[src/rtl/bin_peak_hold_pkg.sv]
// Shared widths, defaults and FSM encoding for the bin peak-hold stage.
package bin_peak_hold_pkg;

    localparam int unsigned DEF_IN_W         = 10;
    localparam int unsigned DEF_OUT_W        = 10;
    localparam int unsigned DEF_BINS         = 32;
    localparam int unsigned DEF_ADDR_W       = 5;
    localparam int unsigned DEF_SHIFT        = 8;
    localparam int unsigned DEF_DECAY_FRAMES = 4;
    localparam int unsigned DEF_DECAY_STEP   = 1;

    typedef enum logic [1:0] {
        StRun,
        StDrain,
        StSweep
    } state_e;

endpackage

[src/rtl/bin_mag_sq.sv]
// Two-stage squared magnitude: S1 squares, S2 sums, shifts and saturates.
module bin_mag_sq
    import bin_peak_hold_pkg::*;
#(
    parameter int unsigned IN_W   = DEF_IN_W,
    parameter int unsigned OUT_W  = DEF_OUT_W,
    parameter int unsigned ADDR_W = DEF_ADDR_W,
    parameter int unsigned SHIFT  = DEF_SHIFT
) (
    input  logic                     clk,
    input  logic                     reset_n,
    input  logic                     i_valid,
    input  logic signed [IN_W-1:0]   i_real,
    input  logic signed [IN_W-1:0]   i_imag,
    input  logic [ADDR_W-1:0]        i_addr,
    output logic                     o_valid,
    output logic [ADDR_W-1:0]        o_addr,
    output logic [OUT_W-1:0]         o_mag,
    output logic                     o_busy
);

    localparam int unsigned PROD_W = 2 * IN_W;
    localparam int unsigned SUM_W  = PROD_W + 1;
    localparam logic [OUT_W-1:0] MAG_MAX = '1;

    logic signed [PROD_W-1:0] w_re_ext;
    logic signed [PROD_W-1:0] w_im_ext;
    logic [SUM_W-1:0]         w_sum;
    logic [SUM_W-1:0]         w_shifted;
    logic [OUT_W-1:0]         w_mag;

    logic                     r_s1_valid;
    logic [ADDR_W-1:0]        r_s1_addr;
    logic [PROD_W-1:0]        r_re_sq;
    logic [PROD_W-1:0]        r_im_sq;
    logic                     r_s2_valid;
    logic [ADDR_W-1:0]        r_s2_addr;
    logic [OUT_W-1:0]         r_s2_mag;

    assign w_re_ext = {{IN_W{i_real[IN_W-1]}}, i_real};
    assign w_im_ext = {{IN_W{i_imag[IN_W-1]}}, i_imag};

    // Squares are non-negative, so the sum is treated as unsigned with one carry bit.
    assign w_sum     = {1'b0, r_re_sq} + {1'b0, r_im_sq};
    assign w_shifted = w_sum >> SHIFT;
    assign w_mag     = (|w_shifted[SUM_W-1:OUT_W]) ? MAG_MAX : w_shifted[OUT_W-1:0];

    always_ff @(posedge clk or negedge reset_n) begin
        if (!reset_n) begin
            r_s1_valid <= 1'b0;
            r_s1_addr  <= '0;
            r_re_sq    <= '0;
            r_im_sq    <= '0;
            r_s2_valid <= 1'b0;
            r_s2_addr  <= '0;
            r_s2_mag   <= '0;
        end else begin
            r_s1_valid <= i_valid;
            r_s1_addr  <= i_addr;
            r_re_sq    <= w_re_ext * w_re_ext;
            r_im_sq    <= w_im_ext * w_im_ext;
            r_s2_valid <= r_s1_valid;
            r_s2_addr  <= r_s1_addr;
            r_s2_mag   <= w_mag;
        end
    end

    assign o_valid = r_s2_valid;
    assign o_addr  = r_s2_addr;
    assign o_mag   = r_s2_mag;
    assign o_busy  = r_s1_valid | r_s2_valid;

endmodule

[src/rtl/bin_peak_hold.sv]
// Per-bin peak hold with periodic decay sweep, driving the frequency BRAM write port.
module bin_peak_hold
    import bin_peak_hold_pkg::*;
#(
    parameter int unsigned IN_W         = DEF_IN_W,
    parameter int unsigned OUT_W        = DEF_OUT_W,
    parameter int unsigned BINS         = DEF_BINS,
    parameter int unsigned ADDR_W       = DEF_ADDR_W,
    parameter int unsigned SHIFT        = DEF_SHIFT,
    parameter int unsigned DECAY_FRAMES = DEF_DECAY_FRAMES,
    parameter int unsigned DECAY_STEP   = DEF_DECAY_STEP
) (
    input  logic                     clk,
    input  logic                     reset_n,
    input  logic                     in_valid,
    output logic                     in_ready,
    input  logic signed [IN_W-1:0]   in_real,
    input  logic signed [IN_W-1:0]   in_imag,
    input  logic [ADDR_W-1:0]        in_addr,
    input  logic                     frame_tick,
    output logic                     w_en,
    output logic [ADDR_W-1:0]        w_addr,
    output logic [OUT_W-1:0]         w_data
);

    localparam int unsigned CNT_W = (DECAY_FRAMES > 1) ? $clog2(DECAY_FRAMES) : 1;
    localparam logic [CNT_W-1:0]  CNT_LAST = CNT_W'(DECAY_FRAMES - 1);
    localparam logic [ADDR_W-1:0] IDX_LAST = ADDR_W'(BINS - 1);
    localparam logic [OUT_W-1:0]  STEP     = OUT_W'(DECAY_STEP);

    state_e              r_state;
    state_e              w_state_d;
    logic                r_in_ready;
    logic                r_pending;
    logic                w_pending_d;
    logic                r_rearm;
    logic                w_rearm_d;
    logic [CNT_W-1:0]    r_cnt;
    logic [ADDR_W-1:0]   r_idx;
    logic [OUT_W-1:0]    r_peak [BINS];
    logic                r_w_en;
    logic [ADDR_W-1:0]   r_w_addr;
    logic [OUT_W-1:0]    r_w_data;

    logic                w_addr_ok;
    logic                w_accept;
    logic                w_wrap;
    logic                w_sweep_done;
    logic                w_pipe_empty;
    logic                w_s2_valid;
    logic [ADDR_W-1:0]   w_s2_addr;
    logic [OUT_W-1:0]    w_s2_mag;
    logic                w_mag_busy;
    logic [OUT_W-1:0]    w_rmw_peak;
    logic [OUT_W-1:0]    w_rmw_new;
    logic [OUT_W-1:0]    w_dec_peak;
    logic [OUT_W-1:0]    w_dec_new;

    if (BINS < (1 << ADDR_W)) begin : g_addr_chk
        assign w_addr_ok = (32'(in_addr) < BINS);
    end else begin : g_addr_full
        assign w_addr_ok = 1'b1;
    end

    assign w_accept     = in_valid && r_in_ready && w_addr_ok;
    assign w_wrap       = frame_tick && (r_cnt == CNT_LAST);
    assign w_sweep_done = (r_state == StSweep) && (r_idx == IDX_LAST);
    assign w_pipe_empty = !w_mag_busy && !w_s2_valid && !r_w_en;

    bin_mag_sq #(
        .IN_W   (IN_W),
        .OUT_W  (OUT_W),
        .ADDR_W (ADDR_W),
        .SHIFT  (SHIFT)
    ) u_mag_sq (
        .clk     (clk),
        .reset_n (reset_n),
        .i_valid (w_accept),
        .i_real  (in_real),
        .i_imag  (in_imag),
        .i_addr  (in_addr),
        .o_valid (w_s2_valid),
        .o_addr  (w_s2_addr),
        .o_mag   (w_s2_mag),
        .o_busy  (w_mag_busy)
    );

    assign w_rmw_peak = r_peak[w_s2_addr];
    assign w_rmw_new  = (w_s2_mag > w_rmw_peak) ? w_s2_mag : w_rmw_peak;
    assign w_dec_peak = r_peak[r_idx];
    assign w_dec_new  = (w_dec_peak > STEP) ? (w_dec_peak - STEP) : '0;

    always_comb begin
        w_state_d = r_state;
        unique case (r_state)
            StRun:   if (r_pending) w_state_d = StDrain;
            StDrain: if (w_pipe_empty) w_state_d = StSweep;
            StSweep: if (w_sweep_done) w_state_d = StRun;
            default: w_state_d = StRun;
        endcase
    end

    // A wrap during a sweep re-arms pending so the next sweep follows immediately.
    always_comb begin
        w_pending_d = r_pending;
        w_rearm_d   = r_rearm;
        if (w_sweep_done) begin
            w_pending_d = r_rearm;
            w_rearm_d   = 1'b0;
        end else if ((r_state == StSweep) && w_wrap) begin
            w_rearm_d = 1'b1;
        end
        if (w_wrap) w_pending_d = 1'b1;
    end

    always_ff @(posedge clk or negedge reset_n) begin
        if (!reset_n) begin
            r_state    <= StRun;
            r_in_ready <= 1'b0;
            r_pending  <= 1'b0;
            r_rearm    <= 1'b0;
            r_cnt      <= '0;
            r_idx      <= '0;
        end else begin
            r_state    <= w_state_d;
            r_in_ready <= (w_state_d == StRun);
            r_pending  <= w_pending_d;
            r_rearm    <= w_rearm_d;
            if (frame_tick) r_cnt <= w_wrap ? '0 : (r_cnt + CNT_W'(1));
            if (w_sweep_done) r_idx <= '0;
            else if (r_state == StSweep) r_idx <= r_idx + ADDR_W'(1);
        end
    end

    // Pipeline writes and sweep writes never coincide: the sweep only starts once S1..S3 drain.
    always_ff @(posedge clk or negedge reset_n) begin
        if (!reset_n) begin
            for (int unsigned i = 0; i < BINS; i++) r_peak[i] <= '0;
            r_w_en   <= 1'b0;
            r_w_addr <= '0;
            r_w_data <= '0;
        end else begin
            r_w_en <= 1'b0;
            if (w_s2_valid) begin
                r_peak[w_s2_addr] <= w_rmw_new;
                r_w_en            <= 1'b1;
                r_w_addr          <= w_s2_addr;
                r_w_data          <= w_rmw_new;
            end else if (r_state == StSweep) begin
                r_peak[r_idx] <= w_dec_new;
                r_w_en        <= 1'b1;
                r_w_addr      <= r_idx;
                r_w_data      <= w_dec_new;
            end
        end
    end

    assign in_ready = r_in_ready;
    assign w_en     = r_w_en;
    assign w_addr   = r_w_addr;
    assign w_data   = r_w_data;

endmodule
[config.mk]
export PLATFORM = asap7
export DESIGN_NAME = bin_peak_hold
export DESIGN_NICKNAME = d
export VERILOG_FILES = /design/src/rtl/bin_peak_hold_pkg.sv /design/src/rtl/bin_mag_sq.sv /design/src/rtl/bin_peak_hold.sv
export SDC_FILE = /design/constraint.sdc
export NUM_CORES = 2
export LEC_CHECK = 0
export ABC_AREA = 0
export BUFFER_PORTS_ARGS = -buffer_cell BUFx4_ASAP7_75t_R
export CORE_UTILIZATION = 64
export CORNER = BC
export CTS_CLUSTER_DIAMETER = 10
export DETAILED_ROUTE_END_ITERATION = 10
export PLACE_DENSITY = 0.83
export SYNTH_ARGS = -nofsm -noshare
export SYNTH_HDL_FRONTEND = slang
export SYNTH_SLANG_ARGS = --single-unit
[constraint.sdc]
# times in ps, capacitances in fF
create_clock -name clk -period 790 [get_ports clk]
set_clock_uncertainty 5 [all_clocks]
set_input_delay 158 -clock clk [delete_from_list [all_inputs] [get_ports clk]]
set_output_delay 158 -clock clk [all_outputs]
set_load 0.5 [all_outputs]
==> results by group <==
Power
  • Static leakage: 280.5 nW
  • Psw: 2.187 mW
  • Worst VDD drop: 4.466 mV
  • Switching Share: 45.73%
  • Seq pwr share: 20.2%
  • Clock share of power: 14.3%
  • Comb power frac: 65.5%
  • Internal cell power: 2.595 mW
  • Pwr per Cell Area: 9930 nW/um^2

STA
  • Final period utilization: 87.66%
  • Least-Margin Pin Slew: 376.3 ps
  • RSZ-0062 raised after global routing: false
  • Minimum clock period: 692.5 ps
  • Pins over their slew limit: 40
  • Final hold violations: 0
  • Final setup vio count: 0
  • Slew Limit Headroom: -17.61%
  • Fmax: 1444 MHz
  • Setup TNS: 0 ps

Place
  • RD Place Congestion: 0.6348
  • Placed Area: 467.9 um^2
  • Detailed placement HPWL: 8163 um
  • I/O Buffers: 45

Clock tree
  • CTS Buffer Depth: 3
  • CTS HTree Levels: 1
  • Worst-path clk slew: 13 ps
  • Cts bufs inserted: 27
  • Hold_buf cts: 0
  • Worst-Skew Late Latency: 82 ps
  • Postcts setup bufs: 0
  • Post-CTS Resized: 0
  • CTS Sinks: 404
  • Root Driver: BUFx8
  • CTS tree: done

Route
  • Drt first-iter violations: 1437
  • Final wirelength: 12460 um
  • DR vias: 35950
  • Wire length on M2: 3162 um
  • Post-route ant nets: 0
  • Vias per cell: 9.358
  • M3 wire length: 6303 um
  • Wire per inst: 3.242 um
  • TritonRoute pass-1 iters: 5
  • Drc violations: 0
  • Routed M4 length: 2383 um

Yosys
  • Syn avg cell area: 0.1369 um^2
  • Fraction of registers with async set/reset: 100.0%
  • Mapped Cells: 3346
  • Synthesis-stage register bit count: 404
  • Synth warn: 1
  • Area leader, netlist: DFFASRHQNx1
  • Synth unique cells: 45
  • Main flop type after synthesis: DFFASRHQNx1
  • Sequential share of the synthesized area: 33.44%
  • Synth area leaders: DFFASRHQNx1 (33%), AO222x2 (8.9%), OA211x2 (8.2%)
  • Share of Yosys cell area claimed by the top area cell type: 33.44%
  • Syn Std Cell Area: 458.0 um^2

Setup path
  • Critical path class: in2reg
  • Crit start category: input pin
  • CP arrival: 748 ps
  • CP peak stage delay: 79 ps
  • Crit-path most repeated cell: MAJx2
  • Worst Path Max Fanout: 18
  • Cells along the critical path: BUFx4 -> NAND2x1 -> FAx1 -> FAx1 -> XOR2x2 -> FAx1 -> INVx1 -> FAx1 -> INVx1 -> FAx1 -> MAJx2 -> MAJx2 -> MAJx2 -> MAJx2 -> MAJx2 -> MAJx2 -> MAJx2 -> MAJx2 -> OA21x2 -> AO221x1 -> AOI21x1
  • CP endpoint kind: flop
  • Crit path required time: 845 ps
  • Reg2Reg Setup Slack: 175 ps
  • Slowest CP cell: FAx1

Status
  • Failing checks: slew limit
  • Status: complete, but fails checks

Layout
  • Area grow syn2layout: 5.144%
  • # nets final: 3717
  • Design Area, Final: 481.6 um^2
  • Share of post-route cells with drive strength above 1: 36.93%
  • Number of diodes: 0
  • Commonest cells after routing, fill and taps aside: INVx1 (503), DFFASRHQNx1 (404), TIEHIx1 (404), NAND2x1 (349), OA211x2 (322)
  • Commonest non-fill, non-tap cell in the layout: INVx1

Global route
  • Number of global-route vias before repair: 31230
  • M4 global-route usage: 6.748%
  • Routing usage on M2: 37.40%
  • Largest net degree at the start of global routing: 128
  • Total GRT Usage: 17.54%
  • GR peak layer: M2
  • First-pass GRT wire length: 18310 um
  • Grt M3 use: 36.85%
  • Grt ovf: 0

Floorplan
  • Core box area: 705.8 um^2
  • Starting Density: 64.89%
  • Die area: 826.7 um^2
  • Die Y: 28.75 um
  • # IOs: 46
  • Num rows: 98
  • Die X: 28.75 um

Hold path
  • Min-Delay Path Class: reg2reg

Job
  • Max-Cap Viols: 0
==> Yosys cell counts, types with 8 or more instances <==
cell type    number
BUFx2           231
OA22x2            8
INVx1           504
AO22x1           31
AND4x1           11
AOI21x1          11
AO221x1          31
AO21x1          108
DFFASRHQNx1     404
OR4x1            36
OR2x2            18
OA211x2         322
OR3x1            32
XNOR2x2          99
AO32x1           65
FAx1            113
BUFx6f           22
MAJx2            71
AO222x2         232
OAI21x1          27
BUFx3            18
NAND2x1         349
NOR2x1           72
XOR2x2           72
AND2x2          168
AND3x1           56
OA21x2          197
==> cell families (layout without fill, tap and decap cells) <==
family,after synthesis,count (layout),synth area share (%)
AO/OA/AOI/OAI,1047,1047,28.85
XOR/XNOR,172,172,6.026
adder cells (fa/ha/maj),184,184,7.070
buffers and inverters,786,633,9.928
flip-flops,404,404,33.44
other,1,404,0.009549
AND/OR/NAND/NOR,752,752,14.69
==> metal layers <==
metal,up-vias,part of all wire [%]
M5,16,4.7
M7,-,0.072
M6,4,0.14
M4,475,19
M2,19480,25
M1,11690,-
M3,4287,51
==> state kept, by name, summed over array words and instances (netlist names) <==
| signal | flops |
|---|---|
| r_cnt | 2 |
| u_mag_sq.r_re_sq | 17 |
| u_mag_sq.r_im_sq | 17 |
| w_data | 10 |
| r_pending | 1 |
| w_addr | 5 |
| u_mag_sq.o_valid | 1 |
| w_en | 1 |
| r_idx | 5 |
| r_peak | 320 |
| u_mag_sq.r_s1_valid | 1 |
| r_rearm | 1 |
| u_mag_sq.o_mag | 10 |
| in_ready | 1 |
| r_state | 2 |
| u_mag_sq.r_s1_addr | 5 |
| u_mag_sq.o_addr | 5 |
==> power groups by stage <==
stage | Clock, mW | Combinational, mW | Sequential (mW)
floorplan | 0 | 2.72 | 0.935
global placement | 0 | 2.99 | 0.972
detailed placement | 0 | 3.05 | 0.976
CTS | 0.678 | 3.06 | 0.964
global route | 0.701 | 3.20 | 0.973
finish | 0.682 | 3.13 | 0.966
==> area by class of cell <==
type | instances | area, um^2
repair buffers | 78 | 9.010
clock inverters | 19 | 4.155
inverters | 505 | 22.12
fillers | 3480 | 224.2
multi-input cells | 2155 | 259.4
clock buffers | 31 | 8.938
flip-flops and latches | 404 | 153.1
tie cells | 404 | 17.67
well taps | 246 | 7.173
==> final timing paths <==
kind,start,endpoint,depth (start not counted)
max,in_imag[1],u_mag_sq.r_im_sq[18],21
min,u_mag_sq.r_s1_addr[2],u_mag_sq.o_addr[2],1
max reg2reg,r_idx[1],r_peak[230],9
min reg2reg,u_mag_sq.r_s1_addr[2],u_mag_sq.o_addr[2],1
max in group asynchronous,reset_n,r_peak[154],2
min in group asynchronous,reset_n,u_mag_sq.r_s1_addr[2],1
==> worst max-delay path: cells and delay by family <==
family / cells / cell delay, ps
xor gates and xnor gates: 1 / 35
AOI/OAI and AO/OA: 3 / 46
adders and majority gates: 13 / 428
and+or+nand+nor: 1 / 19
buffers and inverters: 3 / 57
==> metrics by stage <==
| step | hold WS (ps) | std cells | setup WS [ps] | utilization, % | power (mW) |
|---|---|---|---|---|---|
| after detailed placement | 26.22 | 3790 | 22.44 | 66.29 | 4.028 |
| final | 26.04 | 3842 | 97.47 | 68.23 | 4.782 |
| after global routing | 26.96 | 3842 | 79.30 | 68.23 | 4.871 |
| after CTS | 26.26 | 3840 | 101.3 | 68.14 | 4.706 |
| after floorplan | 25.83 | 3749 | 42.21 | - | 3.660 |
| after global placement | 26.10 | 3785 | 36.49 | 66.16 | 3.967 |
Note: power is estimated with default switching activity, not from simulation.
